`src/rtl/motor_ramp_pkg.sv`:
```
// Shared widths, channel state encoding and command clamping for the motor ramp scheduler.
package motor_ramp_pkg;

    localparam int SPD_W   = 9;
    localparam int MAG_MAX = 255;

    typedef enum logic [1:0] {
        HOLD,
        RAMP,
        DEAD
    } ch_state_e;

    // -256 has no positive counterpart, so it is folded onto -255 to keep speeds symmetric.
    function automatic logic [SPD_W-1:0] clamp_speed(input logic [SPD_W-1:0] s);
        logic [SPD_W-1:0] most_neg;
        most_neg = {1'b1, {(SPD_W-1){1'b0}}};
        return (s == most_neg) ? SPD_W'(-MAG_MAX) : s;
    endfunction

endpackage

```
`src/rtl/ramp_step_unit.sv`:
```
// Combinational single-step of a live speed toward its target, braking to zero first on a sign reversal.
module ramp_step_unit
    import motor_ramp_pkg::*;
#(
    parameter int STEP = 4
) (
    input  logic signed [SPD_W-1:0] live,
    input  logic signed [SPD_W-1:0] target,
    output logic signed [SPD_W-1:0] next_live,
    output logic                    hit_zero_on_reversal
);

    localparam logic signed [SPD_W:0] STEP_S = (SPD_W+1)'(STEP);

    logic signed [SPD_W:0] live_x;
    logic signed [SPD_W:0] target_x;
    logic signed [SPD_W:0] diff;
    logic signed [SPD_W:0] mag;
    logic signed [SPD_W:0] result;
    logic                  reversal;

    always_comb begin
        live_x   = {live[SPD_W-1], live};
        target_x = {target[SPD_W-1], target};
        diff     = target_x - live_x;
        mag      = live_x[SPD_W] ? -live_x : live_x;
        reversal = ((live_x > 0) && (target_x < 0)) || ((live_x < 0) && (target_x > 0));
        result   = target_x;
        if (reversal) begin
            if (mag <= STEP_S)
                result = '0;
            else
                result = live_x[SPD_W] ? (live_x + STEP_S) : (live_x - STEP_S);
        end else if (diff > STEP_S) begin
            result = live_x + STEP_S;
        end else if (diff < -STEP_S) begin
            result = live_x - STEP_S;
        end
        next_live            = result[SPD_W-1:0];
        hit_zero_on_reversal = reversal && (result == '0);
    end

endmodule

```
`src/rtl/motor_ramp_sched.sv`:
```
// Per-channel speed ramp scheduler feeding PWM timers; one shared step unit is swept across channels each tick.
// Optional build macro MOTOR_RAMP_WDOG_EN adds a command watchdog (WDOG_TICKS parameter, wdog_trip output).
module motor_ramp_sched
    import motor_ramp_pkg::*;
#(
    parameter int NCH        = 4,
    parameter int CHW        = 2,
    parameter int STEP       = 4,
    parameter int TICK_DIV   = 2500,
    parameter int DEAD_TICKS = 8
`ifdef MOTOR_RAMP_WDOG_EN
    ,
    parameter int WDOG_TICKS = 400
`endif
) (
    input  logic                   clk,
    input  logic                   rst,
    input  logic                   cmd_valid,
    output logic                   cmd_ready,
    input  logic [CHW-1:0]         cmd_ch,
    input  logic [SPD_W-1:0]       cmd_speed,
    input  logic                   cmd_en,
    output logic [SPD_W*NCH-1:0]   speed_out,
    output logic [NCH-1:0]         en_out,
    output logic [NCH-1:0]         busy
`ifdef MOTOR_RAMP_WDOG_EN
    ,
    output logic                   wdog_trip
`endif
);

    localparam int TW = (TICK_DIV > 1) ? $clog2(TICK_DIV) : 1;
    localparam int DW = $clog2(DEAD_TICKS + 1);
    localparam int IW = (NCH > 1) ? $clog2(NCH) : 1;

    logic [TW-1:0]           tick_cnt_reg;
    logic                    sweep_active_reg;
    logic [IW-1:0]           sweep_idx_reg;
    logic signed [SPD_W-1:0] live_reg   [NCH];
    logic signed [SPD_W-1:0] target_reg [NCH];
    ch_state_e               state_reg  [NCH];
    logic [DW-1:0]           dead_reg   [NCH];
    logic [NCH-1:0]          en_reg;

    logic tick_wrap;
    logic cmd_accept;
    logic cmd_hit;
    logic wdog_fire;

    assign tick_wrap  = (tick_cnt_reg == TW'(TICK_DIV - 1));
    assign cmd_ready  = !sweep_active_reg;
    assign cmd_accept = cmd_valid && cmd_ready;
    assign cmd_hit    = cmd_accept && (32'(cmd_ch) < NCH);

    always_ff @(posedge clk or posedge rst) begin
        if (rst) begin
            tick_cnt_reg     <= '0;
            sweep_active_reg <= 1'b0;
            sweep_idx_reg    <= '0;
        end else begin
            tick_cnt_reg <= tick_wrap ? '0 : tick_cnt_reg + TW'(1);
            if (tick_wrap) begin
                sweep_active_reg <= 1'b1;
                sweep_idx_reg    <= '0;
            end else if (sweep_active_reg) begin
                if (sweep_idx_reg == IW'(NCH - 1))
                    sweep_active_reg <= 1'b0;
                sweep_idx_reg <= sweep_idx_reg + IW'(1);
            end
        end
    end

    // Select the channel owning the current sweep slot for the shared step unit.
    logic signed [SPD_W-1:0] slot_live, slot_target, slot_live_next, step_live;
    ch_state_e               slot_state, slot_state_next;
    logic [DW-1:0]           slot_dead, slot_dead_next;
    logic                    step_hit_zero;

    always_comb begin
        slot_live   = live_reg[0];
        slot_target = target_reg[0];
        slot_state  = state_reg[0];
        slot_dead   = dead_reg[0];
        for (int i = 1; i < NCH; i++) begin
            if (sweep_idx_reg == IW'(i)) begin
                slot_live   = live_reg[i];
                slot_target = target_reg[i];
                slot_state  = state_reg[i];
                slot_dead   = dead_reg[i];
            end
        end
    end

    ramp_step_unit #(
        .STEP (STEP)
    ) u_step (
        .live                 (slot_live),
        .target               (slot_target),
        .next_live            (step_live),
        .hit_zero_on_reversal (step_hit_zero)
    );

    always_comb begin
        slot_state_next = slot_state;
        slot_live_next  = slot_live;
        slot_dead_next  = slot_dead;
        case (slot_state)
            DEAD: begin
                slot_dead_next = (slot_dead == '0) ? '0 : slot_dead - DW'(1);
                if (slot_dead <= DW'(1))
                    slot_state_next = (slot_live == slot_target) ? HOLD : RAMP;
            end
            default: begin
                if (slot_live == slot_target) begin
                    slot_state_next = HOLD;
                end else begin
                    slot_live_next = step_live;
                    if (step_hit_zero) begin
                        slot_state_next = DEAD;
                        slot_dead_next  = DW'(DEAD_TICKS);
                    end else begin
                        slot_state_next = (step_live == slot_target) ? HOLD : RAMP;
                    end
                end
            end
        endcase
    end

    // Commands never coincide with a sweep slot because cmd_ready is low throughout the sweep.
    always_ff @(posedge clk or posedge rst) begin
        if (rst) begin
            en_reg <= '0;
            for (int i = 0; i < NCH; i++) begin
                live_reg[i]   <= '0;
                target_reg[i] <= '0;
                state_reg[i]  <= HOLD;
                dead_reg[i]   <= '0;
            end
        end else begin
            for (int i = 0; i < NCH; i++) begin
                if (cmd_hit && (cmd_ch == CHW'(i))) begin
                    if (!cmd_en) begin
                        en_reg[i]     <= 1'b0;
                        live_reg[i]   <= '0;
                        target_reg[i] <= '0;
                        state_reg[i]  <= HOLD;
                        dead_reg[i]   <= '0;
                    end else begin
                        en_reg[i]     <= 1'b1;
                        target_reg[i] <= clamp_speed(cmd_speed);
                    end
                end else if (sweep_active_reg && (sweep_idx_reg == IW'(i))) begin
                    live_reg[i]  <= slot_live_next;
                    state_reg[i] <= slot_state_next;
                    dead_reg[i]  <= slot_dead_next;
                end else if (wdog_fire) begin
                    target_reg[i] <= '0;
                end
            end
        end
    end

    for (genvar gi = 0; gi < NCH; gi++) begin : g_out
        assign speed_out[gi*SPD_W +: SPD_W] = live_reg[gi];
        assign busy[gi] = (live_reg[gi] != target_reg[gi]) || (state_reg[gi] == DEAD);
    end
    assign en_out = en_reg;

`ifdef MOTOR_RAMP_WDOG_EN
    localparam int WW = $clog2(WDOG_TICKS + 1);

    logic [WW-1:0] wdog_cnt_reg;
    logic          wdog_trip_reg;

    // Fires once on the tick that completes WDOG_TICKS idle ticks; re-armed only by a command.
    assign wdog_fire = tick_wrap && !cmd_accept && !wdog_trip_reg
                       && (wdog_cnt_reg == WW'(WDOG_TICKS - 1));

    always_ff @(posedge clk or posedge rst) begin
        if (rst) begin
            wdog_cnt_reg  <= '0;
            wdog_trip_reg <= 1'b0;
        end else if (cmd_accept) begin
            wdog_cnt_reg  <= '0;
            wdog_trip_reg <= 1'b0;
        end else if (wdog_fire) begin
            wdog_cnt_reg  <= WW'(WDOG_TICKS);
            wdog_trip_reg <= 1'b1;
        end else if (tick_wrap && !wdog_trip_reg) begin
            wdog_cnt_reg <= wdog_cnt_reg + WW'(1);
        end
    end

    assign wdog_trip = wdog_trip_reg;
`else
    assign wdog_fire = 1'b0;
`endif

endmodule
```
`config.mk`:
```
export PLATFORM = ihp-sg13g2
export DESIGN_NAME = motor_ramp_sched
export DESIGN_NICKNAME = d
export VERILOG_FILES = /design/src/rtl/motor_ramp_pkg.sv /design/src/rtl/ramp_step_unit.sv /design/src/rtl/motor_ramp_sched.sv
export SDC_FILE = /design/constraint.sdc
export NUM_CORES = 1
export LEC_CHECK = 0
export ABC_CLOCK_PERIOD_IN_PS = 7600
export BUFFER_PORTS_ARGS = -buffer_cell sg13g2_buf_2
export CAP_MARGIN = 10
export CORE_MARGIN = 20
export CORE_UTILIZATION = 45
export CTS_CLUSTER_DIAMETER = 120
export DETAILED_ROUTE_END_ITERATION = 10
export SLEW_MARGIN = 0
export SYNTH_ARGS = -nofsm -noshare
export SYNTH_HDL_FRONTEND = slang
export SYNTH_SLANG_ARGS = --single-unit
```
`constraint.sdc`:
```
create_clock -name clk -period 7.6 [get_ports clk]
set_clock_uncertainty 0.1 [all_clocks]
set_input_delay 0.76 -clock clk [delete_from_list [all_inputs] [get_ports clk]]
set_output_delay 0.76 -clock clk [all_outputs]
set_load 0.005 [all_outputs]
```
==> results of run 1 <==
==> final timing paths <==
path | depth (start not counted) | endpoint
worst max-delay path | 13 | speed_out[4]
worst min-delay path | 1 | tick_cnt_reg[0]
worst max register to register | 13 | speed_out[4]
worst min register to register | 1 | tick_cnt_reg[0]
max in group asynchronous | 6 | tick_cnt_reg[1]
min in group asynchronous | 2 | target_reg[13]
==> synthesized netlist by cell type, types with 15 or more instances <==
| library cell | count | share of area (%) |
|---|---|---|
| nand2_1 | 54 | 3.0 |
| a21o_1 | 28 | 2.7 |
| and2_1 | 30 | 2.1 |
| a21oi_1 | 33 | 2.3 |
| a22oi_1 | 33 | 2.8 |
| xnor2_1 | 15 | 1.7 |
| buf_1 | 41 | 2.3 |
| nor4_1 | 19 | 1.6 |
| nor2_1 | 41 | 2.3 |
| dfrbpq_1 | 115 | 43 |
| nor3_1 | 16 | 1.1 |
| mux2_1 | 48 | 6.7 |
| nor2b_1 | 17 | 1.2 |
| o21ai_1 | 52 | 3.6 |
| nand2b_1 | 25 | 1.8 |
| mux4_1 | 22 | 6.5 |
| xor2_1 | 43 | 4.8 |
| inv_1 | 32 | 1.3 |
==> kinds of logic (layout without fill, tap and decap cells) <==
logic type	after synthesis	in the layout	share of synthesized area (%)
DFF	115	115	43.5
buffers and inverters	91	210	5.99
xor gates and xnor gates	58	58	6.50
AOI/OAI and AO/OA	158	158	12.8
muxes	71	71	13.3
and+or+nand+nor	257	257	17.9
==> power breakdown <==
| part | switching [W] | internal, W | total (W) |
|---|---|---|---|
| Combinational | 0.000133 | 0.0000963 | 0.000230 |
| Clock | 0.000253 | 0.000628 | 0.000882 |
| Sequential | 0.0000277 | 0.000869 | 0.000897 |
| Total | 0.000414 | 0.00159 | 0.00201 |
==> worst register-to-register path, stage delays in order (launching register included) <==
cell and delay, ns:
dfrbpq_1 0.26, buf_1 0.26, buf_1 0.34, mux4_1 0.32, nor2b_1 0.22, a21oi_2 0.13, o21ai_1 0.17, a22oi_1 0.10
o21ai_1 0.30, nand4_1 0.41, nand2_1 0.15, a21oi_1 0.09, a221oi_1 0.32, o21ai_1 0.14
==> per-stage QoR <==
stage / hold WS (ns) / util, % / worst slack (ns) / std cells / power [W]
6_report: 0.162 / 52.8 / 4.17 / 869 / 0.00201
4_1_cts: 0.165 / 52.8 / 4.25 / 869 / 0.00200
3_3_place_gp: 0.153 / 47.2 / 4.39 / 807 / 0.00112
3_5_place_dp: 0.159 / 47.2 / 4.27 / 807 / 0.00113
2_1_floorplan: 0.144 / - / 4.56 / 750 / 0.00106
5_1_grt: 0.182 / 52.8 / 3.94 / 869 / 0.00207
==> metal layers <==
metal,wire (um),share of wire [%],vias to the layer above,GRT usage (%)
Metal5,5,0.016,-,0
Metal4,1650,5.4,2,0.241
Metal3,14300,47,266,15.1
Metal2,14600,48,3013,22.3
Metal1,-,-,3004,-
==> area by class of cell <==
type	count	area share, %
Clock buffer	49	10.1
Timing Repair Buffer	116	6.38
Clock inverter	13	0.475
Sequential cell	115	37.9
Multi-Input combinational cell	544	44.0
Inverter	32	1.17
==> impl_metrics.toml, run 1 <==
[timing]
drv_slew = 0
rsz0062_at_grt = "no"
setup_tns_ns = 0
finalCritPeriodShare_pct = 45.2
tightest_slew_ns = 1.03
slew_headroom_pct = 59.1
period_minus_slack_ns = 3.43
hold_violations = 0
setup_violations = 0
drv_fanout = 1
clock.fmax_mhz = 291

[detailed_routing]
wl_per_cell_um = 35.2
via_per_inst = 7.23
wl_um = 30500
dr.pass1.iters = 5
drc = 0
drt.antenna.violating_nets = 0
drt_iter0_drc = 483
vias = 6285

[job]
cap_violations = 0

[yosys]
syn_area_sq_um = 13000
syn_area_per_cell_sq_um = 17.3
yosysWarnings = 1
synth_cell_types = 35
synth_seq_cells = 115
synth_cells = 750
synth_ff_type = "dfrbpq_1"
ys_seq_area_share_pct = 43.5
syn_nets = 765

[worst_setup_path]
worstSetupPathType = "register to register"
cp_num_buf_inv = 2
crit_path_frequent_cell = "o21ai_1"
r2r_slack_ns = 4.17
cp-startpoint = "sweep_idx_reg[1]"
max_stage_delay_ns = 0.41
setup.worst_path.end_class = "register"
cp-start-kind = "register"
cp.arrival_ns = 3.56
worstPathCellList = "buf_1 > buf_1 > mux4_1 > nor2b_1 > a21oi_2 > o21ai_1 > a22oi_1 > o21ai_1 > nand4_1 > nand2_1 > a21oi_1 > a221oi_1 > o21ai_1"
crit_slowest_cell = "nand4_1"
cp_top_family = "compound AO/OA/AOI/OAI gates"
required_ns = 7.73
reg2reg_from = "sweep_idx_reg[1]"
crit_fanout = 8

[cells_and_area]
syn_to_final_growth_pct = 14.8
final-seq-area_sq_um = 5630
final_cell_mix = "dfrbpq_1, buf_2, buf_1, nand2_1, o21ai_1"
final_common_cell = "dfrbpq_1"
drive_gt1_share_pct = 12.9
fin_area_sq_um = 14900
fillers = 1509
multi_input_area_sq_um = 6550
antenna_cells = 0
nets = 873

[global_route]
gr-total-overflow = 0
grtUsageTotal_pct = 9.22
grt_pass1_wl_um = 46700
grt_pass1_vias = 6418
grt_antenna_before_repair = 0
grt_max_degree = 17

[clock_network]
cts_tree = "done"
cts.repair.resized = 0
cts.htree.levels = 5
clock_latency_ns = 0.37
path_clk_slew_ns = 0.02
clockBufferDepth = 3
cts-root-buf = "buf_8"
numCtsBuffers = 49
cts.sinks = 115
postCtsSetupBuffers = 0
ctsHoldBuffers = 0

[floorplan]
fp.dieH_um = 210
num_rows = 44
die_x_um = 210
core_sq_um = 28200
die_area_sq_um = 44000
start_util_pct = 46.0
ios = 60
n_tap_cell = 0

[power]
vdd_drop_max_uv = 2770
powerDensity_nw_per_um2 = 135
p_leak_nw = 935

[hold_path]
hold_path_startpoint = "tick_cnt_reg[0]"
hold_class = "register to register"

[run_status]
violations = "fanout limit"
status = "finished with violations"

[placement]
gp_congestion = 0.568
place_hpwl_um = 23500
dpl_cell_area_sq_um = 13300
port_buffers = 59
(Power assumes the default switching activity.)
==> inputs of run 2 (changes only) <==
Settings changed: ABC_CLOCK_PERIOD_IN_PS 7600 to 3430.
Clock period 7.6 ns to 3.43 ns, I/O delays scaled along.
==> run 2 against run 1 <==
Against the previous run:
- the run still ends with fanout limit unresolved
- utilization up 0.20 points
- power up 120%
- global-route usage about the same
- clock-buffer cell count stayed put
- register-to-register slack got worse by 3.9 ns
- sequential cell count unchanged
- first-iteration DRC count down 20%
- cell area rose by 0.38%
- via count rose by 0.11%
- largest power group unchanged
==> impl_metrics.toml, run 2 (synthesis gave the netlist of run 1 again) <==
[global_route]
grt_pass1_wl_um = 46800
grt_pass1_vias = 6421
grt_max_degree = 17
grt_antenna_before_repair = 0
gr-total-overflow = 0
grtUsageTotal_pct = 9.22

[worst_setup_path]
worstPathCellList = "buf_1 > mux4_1 > nor2b_1 > a21oi_2 > o21ai_1 > a22oi_1 > o21ai_1 > nand4_1 > nand2_1 > a22oi_1 > a22oi_1 > o21ai_1"
reg2reg_from = "sweep_idx_reg[1]"
cp_num_buf_inv = 1
max_stage_delay_ns = 0.39
setup.worst_path.end_class = "register"
cp_top_family = "compound AO/OA/AOI/OAI gates"
crit_fanout = 8
crit_slowest_cell = "nand4_1"
reg2reg_to = "speed_out[35]"
rr_worst_depth = 12
cp-start-kind = "register"
required_ns = 3.56
cp.arrival_ns = 3.33
r2r_slack_ns = 0.22
worstSetupPathType = "register to register"

[floorplan]
die_x_um = 210
core_sq_um = 28200
fp.dieH_um = 210
num_rows = 44
ios = 60
start_util_pct = 46.0
n_tap_cell = 0
die_area_sq_um = 44000

[timing]
setup_tns_ns = 0
clock.fmax_mhz = 312
slew_headroom_pct = 72.3
hold_violations = 0
rsz0062_at_grt = "no"
fin_ws_ns = 0.223
period_minus_slack_ns = 3.21
drv_fanout = 1
setup_violations = 0
tightest_slew_ns = 0.696
drv_slew = 0
finalCritPeriodShare_pct = 93.5

[detailed_routing]
drt.antenna.violating_nets = 0
wl_per_cell_um = 34.9
dr.pass1.iters = 4
metal2_length_um = 15100
route.metal4.wl_um = 1630
wl_um = 30600
drc = 0
metal3WireLength_um = 13800
vias = 6292
via_per_inst = 7.18
drt_iter0_drc = 384

[clock_network]
path_clk_slew_ns = 0.02
cts-root-buf = "buf_8"
clockBufferDepth = 3
cts.sinks = 115
numCtsBuffers = 49
clock_latency_ns = 0.37
cts.htree.levels = 5
ctsHoldBuffers = 0
cts_tree = "done"

[power]
combPwrFrac_pct = 11.4
swShare_pct = 20.4
vdd_drop_max_uv = 5660
power_switching_w = 0.000905
powerDensity_nw_per_um2 = 297
p_seq_share_pct = 44.8
p_int_w = 0.00353
p_leak_nw = 930
p_clk_share_pct = 43.8

[cells_and_area]
nets = 880
post-route-util_pct = 53.0
drive_gt1_share_pct = 13.1
fin_area_sq_um = 14900
antenna_cells = 0
final_cell_mix = "dfrbpq_1, buf_2, buf_1, nand2_1, o21ai_1"
syn_to_final_growth_pct = 15.3
final_common_cell = "dfrbpq_1"

[job]
cap_violations = 0

[placement]
place_ws_ns = 0.320
dpl_cell_area_sq_um = 13400
gp_congestion = 0.550
port_buffers = 59
place_hpwl_um = 23400

[hold_path]
min_delay_path_depth = 1
hold_class = "register to register"
hold_path_startpoint = "tick_cnt_reg[0]"
holdPathEnd = "tick_cnt_reg[0]"

[run_status]
status = "finished with violations"
violations = "fanout limit"
==> run 2: cell count changes in the layout (fill, tap and decap cells not counted), sizes merged <==
cell	before	now
buf	165	172
==> run 2: worst register-to-register path, delay by kind of cell (launching register included) <==
| family | cells | stage delay, ns |
|---|---|---|
| buffers and inverters | 1 | 0.26 |
| multiplexers | 1 | 0.36 |
| AND/OR/NAND/NOR | 3 | 0.75 |
| AO/OA/AOI/OAI | 7 | 1.23 |
| flip-flops | 1 | 0.36 |
==> run 2: final cells by class <==
cell class                 count  area (sq um)
clock buffer                  49          1500
clock inverter                13          70.8
fill                        1523         13200
inverter                      32           174
multi-input combinational    544          6550
sequential                   115          5630
timing repair buffer         123          1010
==> run 2: stage by stage <==
step	std cells	hold slack, ns	total power (W)
after CTS	876	0.170	0.00442
after floorplan	750	0.144	0.00236
after global placement	814	0.155	0.00248
after detailed placement	814	0.164	0.00249
final	876	0.164	0.00444
after global routing	876	0.177	0.00456
==> run 2: worst max-delay path by stage <==
stage / startpoint / end / slack [ns] / cells past startpoint
2_1_floorplan: rst / dead_reg[0] / 0.81 / 1
3_3_place_gp: sweep_idx_reg[1] / speed_out[8] / 0.40 / 13
3_5_place_dp: sweep_idx_reg[1] / speed_out[35] / 0.32 / 14
4_1_cts: sweep_idx_reg[1] / speed_out[26] / 0.31 / 14
5_1_grt: sweep_idx_reg[1] / speed_out[26] / 0.05 / 12
6_report: sweep_idx_reg[1] / speed_out[35] / 0.22 / 12
==> run 2: power by group through the flow <==
stage               logic [W]  registers, W  clock network (W)
floorplan            0.000375       0.00198                  0
global placement     0.000486       0.00199                  0
detailed placement   0.000493       0.00200                  0
CTS                  0.000498       0.00199            0.00194
global route         0.000552       0.00199            0.00201
finish               0.000507       0.00199            0.00194
==> run 2: per-layer routing <==
metal | global-route usage (%) | up-vias | part of all wire, %
Metal1 | - | 3022 | -
Metal2 | 23.0 | 3033 | 50
Metal3 | 14.5 | 237 | 45
Metal4 | 0.372 | 0 | 5.3
Metal5 | 0 | - | 0
==> run 2: repair_timing <==
| action | in CTS | in global routing |
|---|---|---|
| setup buffers | 0 | 0 |
| resized for setup | 0 | 1 |
| setup endpoints to repair | 0 | 1 |
==> inputs of run 3 (changes only) <==
Settings changed: REMOVE_ABC_BUFFERS set to 1, SETUP_SLACK_MARGIN set to 0.5.
==> run 3 against run 2 <==
Against the previous run:
- the run still ends with fanout limit unresolved
- sequential cell count is the same
- largest cell class unchanged
- wire length increased by 1.7%
- first-iteration DRC count up 28%
- register-to-register slack better by 0.32 ns
- critical path type unchanged
- cell count up 2.6%
- die area stayed put
- utilization is 0.84 points higher
- setup slack gained 0.32 ns
- largest power group unchanged
- non-clock buffer count grew 23
==> impl_metrics.toml, run 3 (synthesis gave the netlist of run 1 again) <==
[run_status]
violations = "fanout limit"
status = "finished with violations"

[cells_and_area]
final_cell_mix = "dfrbpq_1, buf_1, buf_2, nand2_1, o21ai_1"
fillers = 1533
syn_to_final_growth_pct = 17.1
nets = 903
antenna_cells = 0
drive_gt1_share_pct = 14.3
final_common_cell = "dfrbpq_1"

[hold_path]
min_delay_path_depth = 2
holdPathEnd = "en_out[3]"
hold_path_startpoint = "cmd_en"
hold_class = "input pin to register"

[timing]
drv_slew = 0
slew_headroom_pct = 70.0
finalCritPeriodShare_pct = 84.1
hold_violations = 0
setup_tns_ns = 0
fin_ws_ns = 0.544
drv_fanout = 1
tightest_slew_ns = 0.753
rsz0062_at_grt = "yes"
setup_violations = 0
period_minus_slack_ns = 2.89
clock.fmax_mhz = 347

[placement]
gp_congestion = 0.541
port_buffers = 59
place_hpwl_um = 23500
place_ws_ns = 0.391

[detailed_routing]
via_per_inst = 7.23
vias = 6499
route.metal4.wl_um = 1690
drc = 0
wl_um = 31100
drt.antenna.violating_nets = 0
wl_per_cell_um = 34.6
metal2_length_um = 15700
dr.pass1.iters = 5
drt_iter0_drc = 492
metal3WireLength_um = 13700

[worst_setup_path]
reg2reg_to = "speed_out[1]"
r2r_slack_ns = 0.54
reg2reg_from = "sweep_idx_reg[0]"
rr_worst_depth = 14
worstSetupPathType = "register to register"
setup.worst_path.end_class = "register"
cp-start-kind = "register"
cp.arrival_ns = 3.02
required_ns = 3.57
crit_fanout = 8

[clock_network]
cts-root-buf = "buf_8"
ctsHoldBuffers = 0
cts.htree.levels = 5
cts_tree = "done"
clock_latency_ns = 0.37
numCtsBuffers = 49
clockBufferDepth = 3
path_clk_slew_ns = 0.02
cts.sinks = 115

[global_route]
gr-total-overflow = 0
grt_pass1_vias = 6337
grt_pass1_wl_um = 46300
grtUsageTotal_pct = 9.18
grt_antenna_before_repair = 0
grt_max_degree = 17

[floorplan]
die_x_um = 210
fp.dieH_um = 210
start_util_pct = 46.0
num_rows = 44
ios = 60
n_tap_cell = 0
core_sq_um = 28200
die_area_sq_um = 44000

[power]
powerDensity_nw_per_um2 = 294
vdd_drop_max_uv = 4300
p_leak_nw = 915

[job]
cap_violations = 0
-- run 3: changes by cell type in the layout (fill, tap and decap cells not counted), sizes merged --
| cell | change |
|---|---|
| buf | +23 |
-- run 3: power breakdown --
part           total (W)  switching, W  internal, W
logic           0.000535      0.000301     0.000234
registers        0.00199     0.0000666      0.00193
clock network    0.00194      0.000546      0.00139
total            0.00447      0.000914      0.00355
-- run 3: repair_timing --
item / CTS / global route
gates resized for setup: 1 / 3
pin swaps: 3 / 8
setup buffers: 6 / 20
gates cloned: 0 / 0
setup endpoints to repair: 27 / 37
-- run 3: worst max-delay path by stage --
stage,startpoint,endpoint,slack [ns],cells past startpoint
2_1_floorplan,sweep_idx_reg[1],speed_out[0],0.48,11
3_3_place_gp,sweep_idx_reg[1],speed_out[1],0.50,12
3_5_place_dp,sweep_idx_reg[1],speed_out[1],0.39,12
4_1_cts,sweep_idx_reg[0],speed_out[24],0.54,12
5_1_grt,sweep_idx_reg[0],speed_out[1],0.47,14
6_report,sweep_idx_reg[0],speed_out[1],0.54,14
-- run 3: worst max-delay path: stages, from the launching register on --
cell and delay [ns]:
dfrbpq_1 0.32, buf_2 0.23, mux4_1 0.36, nor2b_1 0.13, nor3_1 0.14, o21ai_1 0.09, buf_2 0.11, a21o_1 0.13
a221oi_1 0.19, and4_1 0.25, mux2_2 0.19, mux2_1 0.18, o21ai_1 0.09, buf_2 0.13, a21o_1 0.12
-- run 3: routing by layer --
metal	up-vias	GRT usage [%]	part of all wire (%)
Metal5	-	0	0.11
Metal4	5	0.0904	5.4
Metal3	301	14.2	44
Metal2	3123	23.5	50
Metal1	3070	-	-
-- run 3: stage by stage --
| step | util (%) | power (W) | cell area (sq um) | cells | hold WS [ns] |
|---|---|---|---|---|---|
| after floorplan | - | 0.00233 | 12400 | 691 | 0.144 |
| after global placement | 47.4 | 0.00249 | 13400 | 811 | 0.155 |
| after detailed placement | 47.4 | 0.00250 | 13400 | 811 | 0.167 |
| after CTS | 53.2 | 0.00444 | 15000 | 879 | 0.104 |
| after global routing | 53.8 | 0.00460 | 15200 | 899 | 0.108 |
| final | 53.8 | 0.00447 | 15200 | 899 | 0.119 |
-- run 3: final cells by class --
class | instances | area, sq um | area share (%)
sequential | 115 | 5640 | 37.1
multi-input combinational | 544 | 6560 | 43.3
clock buffer | 49 | 1500 | 9.91
clock inverter | 13 | 70.8 | 0.466
inverter | 32 | 174 | 1.15
timing repair buffer | 146 | 1230 | 8.08
